## config.mk

```make
export PLATFORM = asap7
export DESIGN_NAME = rcc_rst_gen
export DESIGN_NICKNAME = d
export VERILOG_FILES = /design/src/rtl/rcc_rst_pkg.sv /design/src/rtl/bb_sync2.sv /design/src/rtl/rcc_rst_pin_filt.sv /design/src/rtl/rcc_rst_gen.sv
export SDC_FILE = /design/constraint.sdc
export NUM_CORES = 1
export LEC_CHECK = 0
export ABC_CLOCK_PERIOD_IN_PS = 350
export BUFFER_PORTS_ARGS = -buffer_cell BUFx3_ASAP7_75t_R
export CAP_MARGIN = 15
export CORE_MARGIN = 1
export CORE_UTILIZATION = 37
export CORNER = BC
export CTS_BUF_LIST = BUFx4_ASAP7_75t_R
export DETAILED_ROUTE_END_ITERATION = 8
export GPL_ROUTABILITY_DRIVEN = 0
export PLACE_DENSITY = 0.65
export SYNTH_ARGS = -nofsm -noshare
export SYNTH_HDL_FRONTEND = slang
export SYNTH_SLANG_ARGS = --single-unit
```

## constraint.sdc

```tcl
# times in ps, capacitances in fF
create_clock -name hsi_origin_clk -period 350 [get_ports hsi_origin_clk]
set_input_delay 70 -clock hsi_origin_clk [delete_from_list [all_inputs] [get_ports hsi_origin_clk]]
set_output_delay 70 -clock hsi_origin_clk [all_outputs]
set_load 2 [all_outputs]
```

## src/rtl/rcc_rst_pkg.sv

```systemverilog
//------------------------------------------------------------------------------
// Module      : rcc_rst_pkg
// Description : Shared state encoding, reset-flag layout and helpers for the
//               RCC system reset generator.
// Revision    : 1.0 - initial release
//------------------------------------------------------------------------------
`default_nettype none

package rcc_rst_pkg;

  typedef enum logic [1:0] {
    ST_ASSERT   = 2'd0,
    ST_WAIT_PIN = 2'd1,
    ST_RELEASE  = 2'd2,
    ST_RUN      = 2'd3
  } rst_state_t;

  localparam int RSTF_W    = 7;
  localparam int RSTF_PIN  = 0;
  localparam int RSTF_BOR  = 1;
  localparam int RSTF_SFT  = 2;
  localparam int RSTF_IWDG = 3;
  localparam int RSTF_WWDG = 4;
  localparam int RSTF_LPWR = 5;
  localparam int RSTF_POR  = 6;

  localparam logic [RSTF_W-1:0] RSTF_POR_VAL = 7'b100_0001;

  // Internal request vector order: {LPWR, WWDG, IWDG, SFT, BOR}
  localparam int REQ_W = 5;

  // Internal sources drive the pad, so any of them also marks PIN.
  function automatic logic [RSTF_W-1:0] req_to_flags(input logic [REQ_W-1:0] req,
                                                     input logic pin_low);
    logic [RSTF_W-1:0] f;
    f                                = '0;
    f[RSTF_LPWR:RSTF_BOR]            = req;
    f[RSTF_PIN]                      = pin_low | (|req);
    return f;
  endfunction

endpackage

`default_nettype wire

```

## src/rtl/bb_sync2.sv

```systemverilog
//------------------------------------------------------------------------------
// Module      : bb_sync2
// Description : Building-block 2-flop synchroniser with per-bit reset value.
// Revision    : 1.0 - initial release
//------------------------------------------------------------------------------
`default_nettype none

module bb_sync2 #(
  parameter int               WIDTH   = 1,
  parameter logic [WIDTH-1:0] RST_VAL = '0
) (
  input  logic             clk,
  input  logic             rst,
  input  logic [WIDTH-1:0] i_d,
  output logic [WIDTH-1:0] o_q
);

  logic [WIDTH-1:0] r_meta;
  logic [WIDTH-1:0] r_sync;

  always_ff @(posedge clk or posedge rst) begin
    if (rst) begin
      r_meta <= RST_VAL;
      r_sync <= RST_VAL;
    end else begin
      r_meta <= i_d;
      r_sync <= r_meta;
    end
  end

  assign o_q = r_sync;

endmodule

`default_nettype wire

```

## src/rtl/rcc_rst_pin_filt.sv

```systemverilog
//------------------------------------------------------------------------------
// Module      : rcc_rst_pin_filt
// Description : NRST debounce; the level follows the input only after
//               FILT_CYCLES consecutive equal samples. Resets to 1.
// Revision    : 1.0 - initial release
//------------------------------------------------------------------------------
`default_nettype none

module rcc_rst_pin_filt #(
  parameter int FILT_CYCLES = 4
) (
  input  logic clk,
  input  logic rst,
  input  logic i_pin,
  output logic o_pin
);

  localparam int                  c_cnt_w    = (FILT_CYCLES > 2) ? $clog2(FILT_CYCLES) : 1;
  localparam logic [c_cnt_w-1:0]  c_cnt_last = c_cnt_w'(FILT_CYCLES - 1);

  logic               r_lvl;
  logic [c_cnt_w-1:0] r_cnt;
  logic               w_diff;
  logic               w_flip;

  // The sample arriving this cycle counts as the last one of the run,
  // so the new level is forwarded without waiting for r_lvl to update.
  assign w_diff = (i_pin != r_lvl);
  assign w_flip = w_diff && (r_cnt == c_cnt_last);
  assign o_pin  = w_flip ? i_pin : r_lvl;

  always_ff @(posedge clk or posedge rst) begin
    if (rst) begin
      r_lvl <= 1'b1;
      r_cnt <= '0;
    end else if (w_flip) begin
      r_lvl <= i_pin;
      r_cnt <= '0;
    end else if (w_diff) begin
      r_cnt <= r_cnt + c_cnt_w'(1);
    end else begin
      r_cnt <= '0;
    end
  end

endmodule

`default_nettype wire

```

## src/rtl/rcc_rst_gen.sv

```systemverilog
//------------------------------------------------------------------------------
// Module      : rcc_rst_gen
// Description : System reset generator: merges POR/NRST/BOR/SW/IWDG/WWDG/LPWR
//               into a stretched sys_rst_n, drives the NRST pad and keeps
//               sticky reset-cause flags. Optional NRST debounce under the
//               RCC_RST_PIN_FILTER_EN macro.
// Revision    : 1.0 - initial release
//------------------------------------------------------------------------------
`default_nettype none

module rcc_rst_gen
  import rcc_rst_pkg::*;
#(
  parameter int HOLD_CYCLES     = 20,
  parameter int PIN_FILT_CYCLES = 4
) (
  input  logic              hsi_origin_clk,
  input  logic              por_rst,
  input  logic              pin_rst_n,
  input  logic              bor_req,
  input  logic              sw_rst_req,
  input  logic              iwdg_rst_req,
  input  logic              wwdg_rst_req,
  input  logic              lpwr_rst_req,
  input  logic              rmvf,
  output logic              sys_rst_n,
  output logic              nrst_drive,
  output logic [RSTF_W-1:0] rst_flags
);

  localparam int                 c_cnt_w    = (HOLD_CYCLES > 2) ? $clog2(HOLD_CYCLES) : 1;
  localparam logic [c_cnt_w-1:0] c_cnt_last = c_cnt_w'(HOLD_CYCLES - 1);

  logic [REQ_W:0]     w_sync;
  logic [REQ_W-1:0]   w_req;
  logic [REQ_W-1:0]   w_req_new;
  logic               w_pin_sync;
  logic               w_pin_lvl;
  logic [RSTF_W-1:0]  w_set;
  logic               w_hit;

  rst_state_t         r_state;
  logic [c_cnt_w-1:0] r_cnt;
  logic               r_sys_rst_n;
  logic               r_nrst_drive;
  logic [RSTF_W-1:0]  r_flags;
  logic [REQ_W-1:0]   r_req_prev;

  bb_sync2 #(
    .WIDTH   (REQ_W + 1),
    .RST_VAL (6'b10_0000)
  ) u_sync (
    .clk (hsi_origin_clk),
    .rst (por_rst),
    .i_d ({pin_rst_n, lpwr_rst_req, wwdg_rst_req, iwdg_rst_req, sw_rst_req, bor_req}),
    .o_q (w_sync)
  );

  assign w_req      = w_sync[REQ_W-1:0];
  assign w_pin_sync = w_sync[REQ_W];

`ifdef RCC_RST_PIN_FILTER_EN
  rcc_rst_pin_filt #(
    .FILT_CYCLES (PIN_FILT_CYCLES)
  ) u_pin_filt (
    .clk   (hsi_origin_clk),
    .rst   (por_rst),
    .i_pin (w_pin_sync),
    .o_pin (w_pin_lvl)
  );
`else
  assign w_pin_lvl = w_pin_sync;
`endif

  assign w_req_new = w_req & ~r_req_prev;

  // While asserting, only fresh request edges restart the hold; a pulse that
  // started the sequence must not keep extending it. The pin is ignored
  // outside ST_RUN because our own pad drive pulls it low.
  always_comb begin
    w_set = '0;
    case (r_state)
      ST_ASSERT:               w_set = req_to_flags(w_req_new, 1'b0);
      ST_WAIT_PIN, ST_RELEASE: w_set = req_to_flags(w_req, 1'b0);
      ST_RUN:                  w_set = req_to_flags(w_req, ~w_pin_lvl);
      default:                 w_set = '0;
    endcase
    w_hit = |w_set;
  end

  always_ff @(posedge hsi_origin_clk or posedge por_rst) begin
    if (por_rst) begin
      r_state      <= ST_ASSERT;
      r_cnt        <= '0;
      r_sys_rst_n  <= 1'b0;
      r_nrst_drive <= 1'b1;
      r_flags      <= RSTF_POR_VAL;
      r_req_prev   <= '0;
    end else begin
      r_flags    <= (rmvf ? '0 : r_flags) | w_set;
      r_req_prev <= w_req;

      case (r_state)
        ST_ASSERT: begin
          if (w_hit) begin
            r_cnt <= '0;
          end else if (r_cnt == c_cnt_last) begin
            r_state      <= ST_WAIT_PIN;
            r_nrst_drive <= 1'b0;
          end else begin
            r_cnt <= r_cnt + c_cnt_w'(1);
          end
        end

        ST_WAIT_PIN: begin
          if (w_hit) begin
            r_state      <= ST_ASSERT;
            r_cnt        <= '0;
            r_nrst_drive <= 1'b1;
          end else if (w_pin_lvl) begin
            r_state <= ST_RELEASE;
          end
        end

        ST_RELEASE: begin
          if (w_hit) begin
            r_state      <= ST_ASSERT;
            r_cnt        <= '0;
            r_nrst_drive <= 1'b1;
          end else begin
            r_state     <= ST_RUN;
            r_sys_rst_n <= 1'b1;
          end
        end

        ST_RUN: begin
          if (w_hit) begin
            r_state      <= ST_ASSERT;
            r_cnt        <= '0;
            r_sys_rst_n  <= 1'b0;
            r_nrst_drive <= 1'b1;
          end
        end

        default: begin
          r_state      <= ST_ASSERT;
          r_cnt        <= '0;
          r_sys_rst_n  <= 1'b0;
          r_nrst_drive <= 1'b1;
        end
      endcase
    end
  end

  assign sys_rst_n  = r_sys_rst_n;
  assign nrst_drive = r_nrst_drive;
  assign rst_flags  = r_flags;

endmodule

`default_nettype wire
```

* Word-level counts from Yosys, hierarchy flattened
Cells that the tools add are included.
** Storage, ports and cells
- Flip-flop bits (word level) :: 33
- Bits in latches :: 0
- RAM bits :: 0
- ROM bits :: 0
- Input bits :: 9
- Output and inout bits :: 9
- Word-level logic and storage cells :: 56
- Memories kept :: 0
** Cells by class
- $add $sub $neg :: 1
- Multipliers :: 0
- Div/mod/pow operators :: 0
- $lt $le $gt $ge :: 0
- Equality and inequality tests :: 11
- Shift operators :: 0
- Mux-type cells :: 20
- Bitwise gates (word level) :: 5
- Reduce and logical (&&, ||, !) cells :: 11
** Operator list (count)
- one-hot mux 7 bit (3 select lines) :: 1
- 2-to-1 mux 5 bit :: 3
- 2-to-1 mux 2 bit :: 6
- one-hot mux 5 bit (2 select lines) :: 1
- OR reduction 5 bit :: 2
- inequality test 2 bit (second input constant) :: 4
- one-hot mux 2 bit (4 select lines) :: 1
- 2-to-1 mux 7 bit :: 1
- bitwise OR 7 bit :: 1
- OR reduction 7 bit :: 1
- AND reduction 3 bit :: 2
- adder 5 x 1 -> 5 bit (second input constant) :: 1
- AND 5 bit :: 1
- == test 5 bit (second input constant) :: 1
- 2-to-1 mux 1 bit :: 5
- NOT 5 bit :: 1
- == test 2 bit (second input constant) :: 2
- one-hot mux 1 bit (2 select lines) :: 2
- AND reduction 4 bit :: 1
- inequality test 3 x 2 -> 1 bit (second input constant) :: 1
- inequality test 3 bit (second input constant) :: 1
- OR reduction 3 bit :: 1
- == test 2 x 1 -> 1 bit (second input constant) :: 1
- logical NOT 2 bit :: 1
- 6 further kinds :: 6

* Depth between registers and ports, before layout
Gate-level depths: netlist of the first run.
- Word-level depth :: 7
- Mapped depth :: 6
- Depth with buffers taken out :: 5

* By module
Synthesis of the first run repeated with hierarchy kept, for this count alone.
** Second synthesis, totals
- Cell total of the unflattened synthesis :: 121
- Area total of the unflattened synthesis :: 20.252 µm²
** Modules (own cells, without submodules)
- rcc_rst_gen :: times used 1, cells each 95, area an instance 14.711 µm², sequential area each 7.961 µm²
- bb_sync2 :: times used 1, cells each 26, area an instance 5.540 µm², sequential area each 4.549 µm²

* Worst setup path before layout of the first run
No wires, ideal clock.
- Path kind :: register to register
- Start :: register r_state[1]
- End :: register r_cnt[2]
- Setup time :: 14.8 ps
- Arrival time :: 158.3 ps
- Required time :: 335.2 ps
- Setup slack :: 177.0 ps
- Cell stages (with the launch flop) :: 6
- Path buffers :: 0
- Clock period less this slack :: 173.0 ps
- Cell sequence :: DFFASRHQNx1 > AND2x4 > AO21x2 > AND4x2 > AND2x4 > AND3x2
** On the way
- Word-level cells in the longest chain between the ends :: 6
- Elaborated cells on any way between the ends :: 13
- Those cells by class :: eq/ne (5); mux (3); reduce/logical (5)
** Ends and longest elaborated chain
- start: declaration :: RTL line rcc_rst_gen.sv:42 : rst_state_t r_state;
- start signal: assignment :: RTL line rcc_rst_gen.sv:93 : r_state <= ST_ASSERT;
- start signal: assignment :: RTL line rcc_rst_gen.sv:108 : r_state <= ST_WAIT_PIN;
- start signal: assignment :: RTL line rcc_rst_gen.sv:117 : r_state <= ST_ASSERT;
- == test 2 bit / == test 2 x 1 -> 1 bit (equally long branches) :: RTL line rcc_rst_gen.sv:82, rcc_rst_gen.sv:103
- OR reduction 2 bit :: RTL line rcc_rst_gen.sv:82 : case (r_state)
- one-hot mux 7 bit (3 select lines) :: RTL line rcc_rst_gen.sv:82
- OR reduction 7 bit :: RTL line rcc_rst_gen.sv:88 : w_hit = |w_set;
- 2-to-1 mux 5 bit (tied with other cells) :: RTL line rcc_rst_gen.sv:105 : if (w_hit) begin
- one-hot mux 5 bit (2 select lines) / AND reduction 2 bit (equally long branches)
- end signal: assignment :: RTL line rcc_rst_gen.sv:111 : r_cnt <= r_cnt + c_cnt_w'(1);
- end: declaration :: RTL line rcc_rst_gen.sv:43 : logic [c_cnt_w-1:0] r_cnt;
Several ways; a longest one is shown, not always the timed one. The select of a mux whose other input is x is not followed.
A chain may end at the register's enable or synchronous reset.

* Worst setup path in the final report of the first run
- Start :: register r_state[0]
- End :: register r_cnt[3]
Same word-level chain as after synthesis.

==> results of run 1 <==
## stage by stage
stage	setup slack [ps]	power, mW	utilization [%]	cells
2_1_floorplan	177.0	0.1378	-	144
3_3_place_gp	169.0	0.1460	46.68	212
3_5_place_dp	165.8	0.1464	46.68	212
4_1_cts	163.3	0.2386	48.22	220
5_1_grt	158.5	0.2449	48.22	220
6_report	162.6	0.2373	48.22	220
## critical path, cell delays in order, from the launching register on
cell and delay (ps):
DFFASRHQNx1_ASAP7_75t_R 61, AND2x4_ASAP7_75t_R 24, AO21x2_ASAP7_75t_R 19, AND4x2_ASAP7_75t_R 31
AND2x4_ASAP7_75t_R 18, AND3x2_ASAP7_75t_R 20
## cell type report
| class | instances | area [um^2] |
|---|---|---|
| multi-input combinational | 45 | 4.957 |
| tie | 33 | 1.443 |
| clock inverter | 3 | 0.2624 |
| inverter | 31 | 1.356 |
| sequential | 33 | 12.51 |
| tap | 52 | 1.516 |
| timing repair buffer | 18 | 1.575 |
| fill | 259 | 25.91 |
| clock buffer | 5 | 0.5103 |
## worst min-delay path by stage
stage,startpoint,to,cells after the start
final,lpwr_rst_req,u_sync.r_meta[4],1
after global routing,sw_rst_req,u_sync.r_meta[1],1
after CTS,sw_rst_req,u_sync.r_meta[1],1
after detailed placement,u_sync.r_meta[4],u_sync.o_q[4],1
after global placement,u_sync.r_meta[4],u_sync.o_q[4],1
after floorplan,u_sync.r_meta[0],u_sync.o_q[0],1
## cells by family (layout without fill, tap and decap cells)
kind of cell,after synthesis,count (layout),synth area share (%)
compound gates,25,25,14.67
xor+xnor,2,2,1.757
buf+inv,33,57,8.251
flops,33,33,65.55
other cells,1,33,0.2292
simple gates,18,18,9.549
## report_power, final
| part | internal [mW] | leakage, nW | total, mW | switching (mW) |
|---|---|---|---|---|
| combinational | 0.0129 | 5.48 | 0.0293 | 0.0164 |
| clock | 0.0395 | 0.576 | 0.0937 | 0.0542 |
| sequential | 0.110 | 3.74 | 0.114 | 0.00462 |
## sequential cells by signal (all words and copies together) (netlist names)
register and flops:
rst_flags 7, u_sync.r_meta 6, sys_rst_n 1, nrst_drive 1
r_req_prev 5, r_cnt 5, u_sync.o_q 6, r_state 2
## Yosys cell counts
cell	instances	share of area, %
AND2x2_ASAP7_75t_R	2	0.92
AND2x4_ASAP7_75t_R	2	1.5
AND3x2_ASAP7_75t_R	2	1.1
AND4x2_ASAP7_75t_R	1	0.61
AND5x1_ASAP7_75t_R	1	0.61
AO21x1_ASAP7_75t_R	4	1.8
AO21x2_ASAP7_75t_R	3	1.6
AO22x1_ASAP7_75t_R	1	0.69
AO22x2_ASAP7_75t_R	1	0.76
AO32x1_ASAP7_75t_R	1	0.61
BUFx2_ASAP7_75t_R	1	0.38
BUFx6f_ASAP7_75t_R	1	0.76
DFFASRHQNx1_ASAP7_75t_R	33	66
INVx1_ASAP7_75t_R	31	7.1
NAND2x1_ASAP7_75t_R	4	1.8
NOR2x1_ASAP7_75t_R	2	0.92
OA211x2_ASAP7_75t_R	2	1.2
OA21x2_ASAP7_75t_R	4	2.1
OA222x2_ASAP7_75t_R	1	0.92
OAI21x1_ASAP7_75t_R	8	4.9
OR2x2_ASAP7_75t_R	1	0.46
OR2x4_ASAP7_75t_R	1	0.61
OR3x1_ASAP7_75t_R	1	0.46
OR4x1_ASAP7_75t_R	1	0.53
TIEHIx1_ASAP7_75t_R	1	0.23
XNOR2x1_ASAP7_75t_R	1	0.92
XNOR2x2_ASAP7_75t_R	1	0.84
## per-layer routing
metal	routed length [um]	track usage, %	vias to the layer above
M4	19	2.490	12
M6	0	0	0
M7	0	0	-
M2	102	8.590	619
M5	9	2.002	0
M3	132	8.499	44
M1	-	-	420
==> reports/summary.txt, run 1 <==
===============================================================================
Result of the run                                                  finished, final reports clean
Distinct cell type count after synthesis                                     27
Cell leakage power                                                     9.800 nW
Synthesized netlist cell count                                              112
Class of the most critical setup path                              flop to flop
Congestion Overflow GR                                                        0
Post-Syn Area per Cell                                              0.1704 um^2
Worst-case headroom to the max-slew limit                                63.05%
Maximum root-to-sink buffer count                                             2
Worst VDD drop                                                         1.684 mV
CP endpoint kind                                                           flop
DRC violation count after routing                                             0
Worst Reg-to-Reg Cells                                                        5
Post-route worst hold slack                                            25.00 ps
Number of sinks driven by the clock tree                                     33
Post-CTS Setup Bufs                                                           0
Most frequent cells in the layout                                  DFFASRHQNx1_ASAP7_75t_R, TIEHIx1_ASAP7_75t_R, INVx1_ASAP7_75t_R
Residual antenna-violating net count after detailed routing                   0
Destination of the critical timing path                                r_cnt[3]
Vertical die dimension                                                 9.182 um
Floorplan Core Area                                                  50.04 um^2
Clock-pin slew on the worst setup and hold paths                          17 ps
Pin count of the biggest net entering global routing                         18
Die Span X                                                             9.182 um
Post-DP HPWL                                                             208 um
Number of endpoints with negative hold slack in the final report              0
Diode count                                                                   0
Setup slack, reg-to-reg                                                  163 ps
Placement Cell Area                                                  23.36 um^2
Nets                                                                        176
Max-cap violation count                                                       0
Total negative slack                                                       0 ps
Total vias in the final route                                              1095
Number of hold buffers added after cts                                        0
Row cnt                                                                      26
Area added between synthesis and finish                                  26.43%
DR iter-0 viols                                                              35
Via count of the first global-routing pass                                 1074
Kind of start point of the critical path                                   flop
Launching point of the worst reg2reg path                            r_state[0]
Power per cell area                                                9833 nW/um^2
Maximum net fanout on the critical path                                       8
Worst setup startpoint                                               r_state[0]
Timing-limited maximum frequency                                      5.337 GHz
CP required                                                              378 ps
Final critical path time including I/O delays and setup                187.4 ps
CTS resizes                                                                   0
Worst R2R End                                                          r_cnt[3]
Clock buffers created by TritonCTS                                            5
H-tree Lvls                                                                   2
Final critical-path share of the clock period                            53.53%
Unrepaired setup endpoints after global routing                              no
Synthesized cell area                                                19.09 um^2
Number of vias per cell                                                   4.977
Design Area, Final                                                   24.13 um^2
Clock network latency to the later pin of the worst-skew pair             41 ps
IO Count                                                                     18
# setup viols final                                                           0
Initial Util                                                             38.14%
Fraction of final layout cells sized beyond drive strength 1             27.98%
Die Area                                                             84.31 um^2
Clk Tree Root Cell                                                 BUFx4_ASAP7_75t_R
Router iterations before antenna repair                                       2
Synthesis-stage register bit count                                           33
Wire length of the first global-routing pass                             467 um
Setup skew after layout                                                2.191 ps
Wire length after detailed routing                                       265 um
Fin. max-slew vios                                                            0
Combined global-route utilization of all metal layers                    4.391%
Port Buf Inserts                                                             17
Class of the most critical hold timing path                        input pin to flop
CTS tree                                                                  built
Signal arrival time at the worst endpoint                                216 ps
Transition at the pin with the smallest max-transition slack           118.2 ps
Average wire per cell in the routed design                             1.205 um
YS warnings                                                                   1
Portion of the post-synthesis area used by sequential elements           65.55%
===============================================================================
(Power assumes the default switching activity.)
==> run 2: changes to the inputs <==
--- a/config.mk
+++ b/config.mk
@@ -5,7 +5,8 @@
 export SDC_FILE = /design/constraint.sdc
 export NUM_CORES = 1
 export LEC_CHECK = 0
-export ABC_CLOCK_PERIOD_IN_PS = 350
+export ABC_AREA = 1
+export ABC_CLOCK_PERIOD_IN_PS = 195
 export BUFFER_PORTS_ARGS = -buffer_cell BUFx3_ASAP7_75t_R
 export CAP_MARGIN = 15
 export CORE_MARGIN = 1
@@ -14,7 +15,7 @@
 export CTS_BUF_LIST = BUFx4_ASAP7_75t_R
 export DETAILED_ROUTE_END_ITERATION = 8
 export GPL_ROUTABILITY_DRIVEN = 0
-export PLACE_DENSITY = 0.65
+export PLACE_DENSITY = 0.64
 export SYNTH_ARGS = -nofsm -noshare
 export SYNTH_HDL_FRONTEND = slang
 export SYNTH_SLANG_ARGS = --single-unit
==> constraint.sdc (replaced) <==
# times in ps, capacitances in fF
create_clock -name hsi_origin_clk -period 195 [get_ports hsi_origin_clk]
set_input_delay 39 -clock hsi_origin_clk [delete_from_list [all_inputs] [get_ports hsi_origin_clk]]
set_output_delay 39 -clock hsi_origin_clk [all_outputs]
set_load 2 [all_outputs]
==> reports/summary.txt, run 2 <==
====================================================================================
H-tree Lvls                                                                        2   unchanged
Most area-hungry cell type in the Yosys netlist                         DFFASRHQNx1_ASAP7_75t_R
Wire length after detailed routing                                            282 um   +6.4%
Distinct cell type count after synthesis                                          22   -19%
Worst VDD drop                                                              3.485 mV   +110%
Pin count of the biggest net entering global routing                              16   -2
Port Buf Inserts                                                                  17   unchanged
Combined global-route utilization of all metal layers                         4.415%   +0.025 points
Total negative slack                                                            0 ps   unchanged
Maximum root-to-sink buffer count                                                  2   unchanged
Row cnt                                                                           27   +3.8%
Number of vias per cell                                                        4.938   -0.78%
Die Area                                                                  91.36 um^2   +8.4%
Clk Tree Root Cell                                                      BUFx4_ASAP7_75t_R
Area added between synthesis and finish                                       25.24%
Most frequent cells in the layout                                       DFFASRHQNx1_ASAP7_75t_R, TIEHIx1_ASAP7_75t_R, INVx1_ASAP7_75t_R
Fraction of final layout cells sized beyond drive strength 1                  27.51%   -0.46 points
Portion of the post-synthesis area used by sequential elements                59.17%   -6.4 points
Signal arrival time at the worst endpoint                                     205 ps   -11 ps
Final critical path time including I/O delays and setup                     177.7 ps   -9.646 ps
Cell count of the worst hold path                                                  2   +1
Total placed cells including tap cells                                           229   +8.0%
Final setup margin                                                          17.28 ps   -145.4 ps
Initial Util                                                                  38.64%   +0.50 points
Clock-pin slew on the worst setup and hold paths                               16 ps   about the same
Average wire per cell in the routed design                                  1.160 um   -3.7%
Result of the run                                                       finished, final reports clean
Synthesized cell area                                                     21.14 um^2   +11%
Router iterations before antenna repair                                            2   unchanged
Setup skew after layout                                                     2.465 ps   +0.2743 ps
Final Total Pwr                                                            0.4180 mW   +76%
Proportion of synthesized flip-flops having asynchronous set or reset         100.0%   unchanged
Clock network latency to the later pin of the worst-skew pair                  41 ps   about the same
CP endpoint kind                                                                flop
Unrepaired setup endpoints after global routing                                   no
Final critical-path share of the clock period                                 91.14%   +38 points
Dominant cell by count in the synthesized netlist                       DFFASRHQNx1_ASAP7_75t_R
Die Span X                                                                  9.558 um   +4.1%
Number of sinks driven by the clock tree                                          33   unchanged
Floorplan Core Area                                                       54.72 um^2   +9.4%
DRC violation count after routing                                                  0   unchanged
CTS resizes                                                                        0   unchanged
IO Count                                                                          18   unchanged
Power per cell area                                                     15790 nW/um^2   +61%
Total vias in the final route                                                   1200   +9.6%
Nets                                                                             197   +12%
Timing-limited maximum frequency                                           5.627 GHz   +5.4%
Via count of the first global-routing pass                                      1177   +9.6%
Diode count                                                                        0   unchanged
Largest cells by area after synthesis                                   DFFASRHQNx1_ASAP7_75t_R, OAI21x1_ASAP7_75t_R, INVx1_ASAP7_75t_R, NAND2x1_ASAP7_75t_R, NAND3x1_ASAP7_75t_R
Core Util, Final                                                              48.39%   +0.17 points
Kind of start point of the critical path                                        flop
Synthesis-stage register bit count                                                33   unchanged
Transition at the pin with the smallest max-transition slack                103.4 ps   -14.88 ps
Fin. max-slew vios                                                                 0   unchanged
Worst-case headroom to the max-slew limit                                     67.70%   +4.6 points
YS warnings                                                                        1   unchanged
Post-Syn Area per Cell                                                   0.1678 um^2   -1.5%
Filler-free cell count of the finished design                                    243   +10%
DR iter-0 viols                                                                   13   -63%
Placement Setup Slack                                                       18.89 ps   -146.9 ps
Worst Reg-to-Reg Cells                                                             5   unchanged
Congestion Overflow GR                                                             0   unchanged
Class of the most critical setup path                                   flop to flop
Post-DP HPWL                                                                223.9 um   +7.6%
Wire length of the first global-routing pass                                  499 um   +6.9%
CTS tree                                                                       built
# setup viols final                                                                0   unchanged
Main flop type after synthesis                                          DFFASRHQNx1_ASAP7_75t_R
Number of endpoints with negative hold slack in the final report                   0   unchanged
Top-area cell type share of the netlist area                                  59.17%   -6.4 points
Vertical die dimension                                                      9.558 um   +4.1%
Number of flip-flops under the largest register name                               7   unchanged
Cell leakage power                                                          11.39 nW   +16%
Clock buffers created by TritonCTS                                                 5   unchanged
Class of the most critical hold timing path                             input pin to flop
Max-cap violation count                                                            0   unchanged
Maximum net fanout on the critical path                                            8   unchanged
Residual antenna-violating net count after detailed routing                        0   unchanged
CP required                                                                   222 ps   -156 ps
Commonest cells post-synth                                              DFFASRHQNx1_ASAP7_75t_R, INVx1_ASAP7_75t_R, OAI21x1_ASAP7_75t_R
Synthesized netlist cell count                                                   126   +13%
====================================================================================
[run 2: cell types whose count changed in the layout (fill, tap and decap cells not counted), sizes merged, moves of 3 or more]
| cell | delta |
|---|---|
| AND3 | +3 |
| NAND3 | +4 |
| AO21 | -5 |
| NAND2 | +8 |
| NOR2 | +5 |
| AOI21 | +4 |
| OAI21 | +6 |
| BUF | +9 |
[run 2: worst paths after layout]
check                            startpoint                to  slack [ps]
setup / recovery                 r_state[1]          r_cnt[2]          17
hold / removal                 lpwr_rst_req  u_sync.r_meta[4]           7
setup reg to reg                 r_state[1]          r_cnt[2]          17
hold reg to reg            u_sync.r_meta[5]     u_sync.o_q[5]          32
max in group asynchronous           por_rst  u_sync.r_meta[0]         118
min in group asynchronous           por_rst     r_req_prev[2]          19
[run 2: worst max-delay path, cell delays in order, from the launching register on]
cell                     delay, ps
DFFASRHQNx1_ASAP7_75t_R         54
NAND2x2_ASAP7_75t_R             27
INVx1_ASAP7_75t_R               17
AND3x1_ASAP7_75t_R              23
OR4x2_ASAP7_75t_R               33
AOI21x1_ASAP7_75t_R              9
[run 2: cells by family (layout without fill, tap and decap cells)]
group           count (synthesis)  after routing  share of synthesized area (%)
compound gates                 23             23                          12.41
simple gates                   33             33                          17.24
flops                          33             33                          59.17
buf+inv                        34             65                          9.448
other cells                     1             33                         0.2069
xor+xnor                        2              2                          1.517
[run 2: layout make-up]
cell class,count,area [um^2]
timing repair buffer,27,2.274
fill,277,28.24
clock buffer,5,0.5103
clock inverter,3,0.2041
multi-input combinational,58,6.590
sequential,33,12.51
tie,33,1.443
tap,54,1.575
inverter,30,1.371
[run 2: stage by stage]
| stage | instance area (um^2) | hold slack [ps] |
|---|---|---|
| finish | 26.48 | 6.900 |
| global route | 26.48 | 4.620 |
| CTS | 26.48 | 5.988 |
| detailed placement | 25.33 | 31.09 |
| global placement | 25.33 | 30.90 |
| floorplan | 22.54 | 29.03 |
[run 2: report_power, final]
| part | leakage, nW | switching [mW] | internal [mW] | total, mW |
|---|---|---|---|---|
| registers | 3.74 | 0.00857 | 0.196 | 0.205 |
| logic | 7.14 | 0.0340 | 0.0218 | 0.0558 |
| clock network | 0.511 | 0.0897 | 0.0678 | 0.158 |
[run 2: timing repair]
action	CTS	global route
endpoints found under the hold margin	6	0
hold buffers	6	0
setup buffers	0	0
[run 2: routing by layer]
| layer | GRT usage [%] | up-vias | wire [um] | part of all wire [%] |
|---|---|---|---|---|
| M5 | 1.583 | 0 | 12 | 4.3 |
| M4 | 2.664 | 16 | 18 | 6.4 |
| M3 | 9.161 | 42 | 154 | 55 |
| M6 | 0 | 0 | 0 | 0 |
| M7 | 0 | - | 0 | 0 |
| M1 | - | 468 | - | - |
| M2 | 8.181 | 674 | 97 | 34 |
==> run 3: changes to the inputs <==
--- a/config.mk
+++ b/config.mk
@@ -16,6 +16,8 @@
 export DETAILED_ROUTE_END_ITERATION = 8
 export GPL_ROUTABILITY_DRIVEN = 0
 export PLACE_DENSITY = 0.64
+export REMOVE_ABC_BUFFERS = 1
 export SYNTH_ARGS = -nofsm -noshare
 export SYNTH_HDL_FRONTEND = slang
 export SYNTH_SLANG_ARGS = --single-unit
+export TNS_END_PERCENT = 10
==> reports/summary.txt, run 3 (synthesized netlist as in run 2, its figures left out) <==
===============================================================================
Result of the run                                                  finished, final reports clean
Die Span X                                                             9.558 um   unchanged
Unrepaired setup endpoints after global routing                              no
Clock buffers created by TritonCTS                                            5   unchanged
IO Count                                                                     18   unchanged
Final critical-path share of the clock period                            90.80%   -0.34 points
Total vias in the final route                                              1201   +0.083%
Diode count                                                                   0   unchanged
Nets                                                                        198   +0.51%
Kind of start point of the critical path                                   flop
Class of the most critical setup path                              flop to flop
Die Area                                                             91.36 um^2   unchanged
Port Buf Inserts                                                             17   unchanged
# setup viols final                                                           0   unchanged
Residual antenna-violating net count after detailed routing                   0   unchanged
Class of the most critical hold timing path                        input pin to flop
Power per cell area                                                15900 nW/um^2   +0.74%
CTS resizes                                                                   0   unchanged
Worst VDD drop                                                         3.680 mV   +5.6%
Maximum net fanout on the critical path                                      11   +3
Pin count of the biggest net entering global routing                         12   -4
Maximum root-to-sink buffer count                                             2   unchanged
Fin. max-slew vios                                                            0   unchanged
Area added between synthesis and finish                                  25.72%
Wire length of the first global-routing pass                             526 um   +5.4%
Post-route worst hold slack                                            7.365 ps   +0.4646 ps
Final critical path time including I/O delays and setup                177.1 ps   -0.6664 ps
Timing-limited maximum frequency                                      5.648 GHz   +0.38%
Congestion Overflow GR                                                        0   unchanged
Vertical die dimension                                                 9.558 um   unchanged
Fraction of final layout cells sized beyond drive strength 1             27.89%   +0.38 points
Setup skew after layout                                                2.548 ps   +0.08332 ps
H-tree Lvls                                                                   2   unchanged
Combined global-route utilization of all metal layers                    4.704%   +0.29 points
Transition at the pin with the smallest max-transition slack           65.52 ps   -37.85 ps
DRC violation count after routing                                             0   unchanged
Worst-case headroom to the max-slew limit                                79.52%   +12 points
Floorplan Core Area                                                  54.72 um^2   unchanged
Average wire per cell in the routed design                             1.213 um   +4.5%
Row cnt                                                                      27   unchanged
Clock-pin slew on the worst setup and hold paths                          15 ps   about the same
Number of vias per cell                                                   4.922   -0.33%
Total negative slack                                                       0 ps   unchanged
CP required                                                              231 ps   +10 ps
Signal arrival time at the worst endpoint                                213 ps   +9 ps
Number of sinks driven by the clock tree                                     33   unchanged
Number of flip-flops under the largest register name                          7   unchanged
Via count of the first global-routing pass                                 1227   +4.2%
Clk Tree Root Cell                                                 BUFx4_ASAP7_75t_R
CP endpoint kind                                                           flop
DR iter-0 viols                                                              12   -1
Cell leakage power                                                     11.46 nW   +0.67%
Number of endpoints with negative hold slack in the final report              0   unchanged
Number of filler cells placed in the layout                                 301   +8.7%
Initial Util                                                             38.64%   unchanged
Most frequent cells in the layout                                  DFFASRHQNx1_ASAP7_75t_R, TIEHIx1_ASAP7_75t_R, INVx1_ASAP7_75t_R
Clock network latency to the later pin of the worst-skew pair             40 ps   about the same
Post-DP HPWL                                                           241.8 um   +8.0%
Wire length after detailed routing                                       296 um   +5.0%
Router iterations before antenna repair                                       3   +1
CTS tree                                                                  built
Max-cap violation count                                                       0   unchanged
===============================================================================
-- run 3: cell type report --
cell class,count,area (um^2),area share [%]
sequential,33,12.51,47.07
multi-input combinational,58,6.590,24.79
timing repair buffer,28,2.362,8.886
tap,54,1.575,5.924
tie,33,1.443,5.431
inverter,30,1.371,5.156
clock buffer,6,0.6124,2.304
clock inverter,2,0.1166,0.4388
-- run 3: what timing repair did --
| action | in CTS | in global routing |
|---|---|---|
| hold endpoints to repair | 6 | 0 |
| hold buffers | 6 | 0 |
| setup buffers | 0 | 0 |
-- run 3: power by group --
part	leakage, nW	switching, mW	internal [mW]
Clock	0.522	0.0847	0.0766
Combinational	7.20	0.0342	0.0223
Sequential	3.74	0.00865	0.196
-- run 3: path summary, 6_finish.rpt --
| check | start | to | slack [ps] | depth (start not counted) |
|---|---|---|---|---|
| worst max register to register | r_state[1] | r_state[0] | 18 | 6 |
| min in group asynchronous | por_rst | u_sync.r_meta[5] | 15 | 2 |
| worst min-delay path | lpwr_rst_req | u_sync.r_meta[4] | 7 | 2 |
| max in group asynchronous | por_rst | r_state[1] | 137 | 3 |
| worst max-delay path | r_state[1] | r_state[0] | 18 | 6 |
| worst min register to register | u_sync.r_meta[2] | u_sync.o_q[2] | 30 | 1 |
-- run 3: metal layers --
layer	routed length (um)	share of wire, %	GRT usage (%)
M2	101	34	8.488
M3	164	55	10.25
M4	22	7.4	2.572
M5	7	2.4	1.536
M6	0	0	0
M7	0	0	0
-- run 3: worst max-delay path: stages, from the launching register on --
cell and delay (ps):
DFFASRHQNx1_ASAP7_75t_R 53, NAND2x2_ASAP7_75t_R 27, OAI21x1_ASAP7_75t_R 18, NAND2x2_ASAP7_75t_R 17, NOR3x2_ASAP7_75t_R 26, NAND2x1_ASAP7_75t_R 18, OAI21x1_ASAP7_75t_R 10
-- run 3: through the flow --
stage,setup slack [ps],power [mW],instance area (um^2),instances,utilization [%]
finish,17.94,0.4227,26.58,244,48.57
global route,10.85,0.4391,26.58,244,48.57
CTS,17.64,0.4268,26.58,244,48.57
detailed placement,18.90,0.2638,25.41,230,46.44
global placement,22.88,0.2627,25.41,230,46.44
floorplan,14.02,0.2455,21.91,154,-
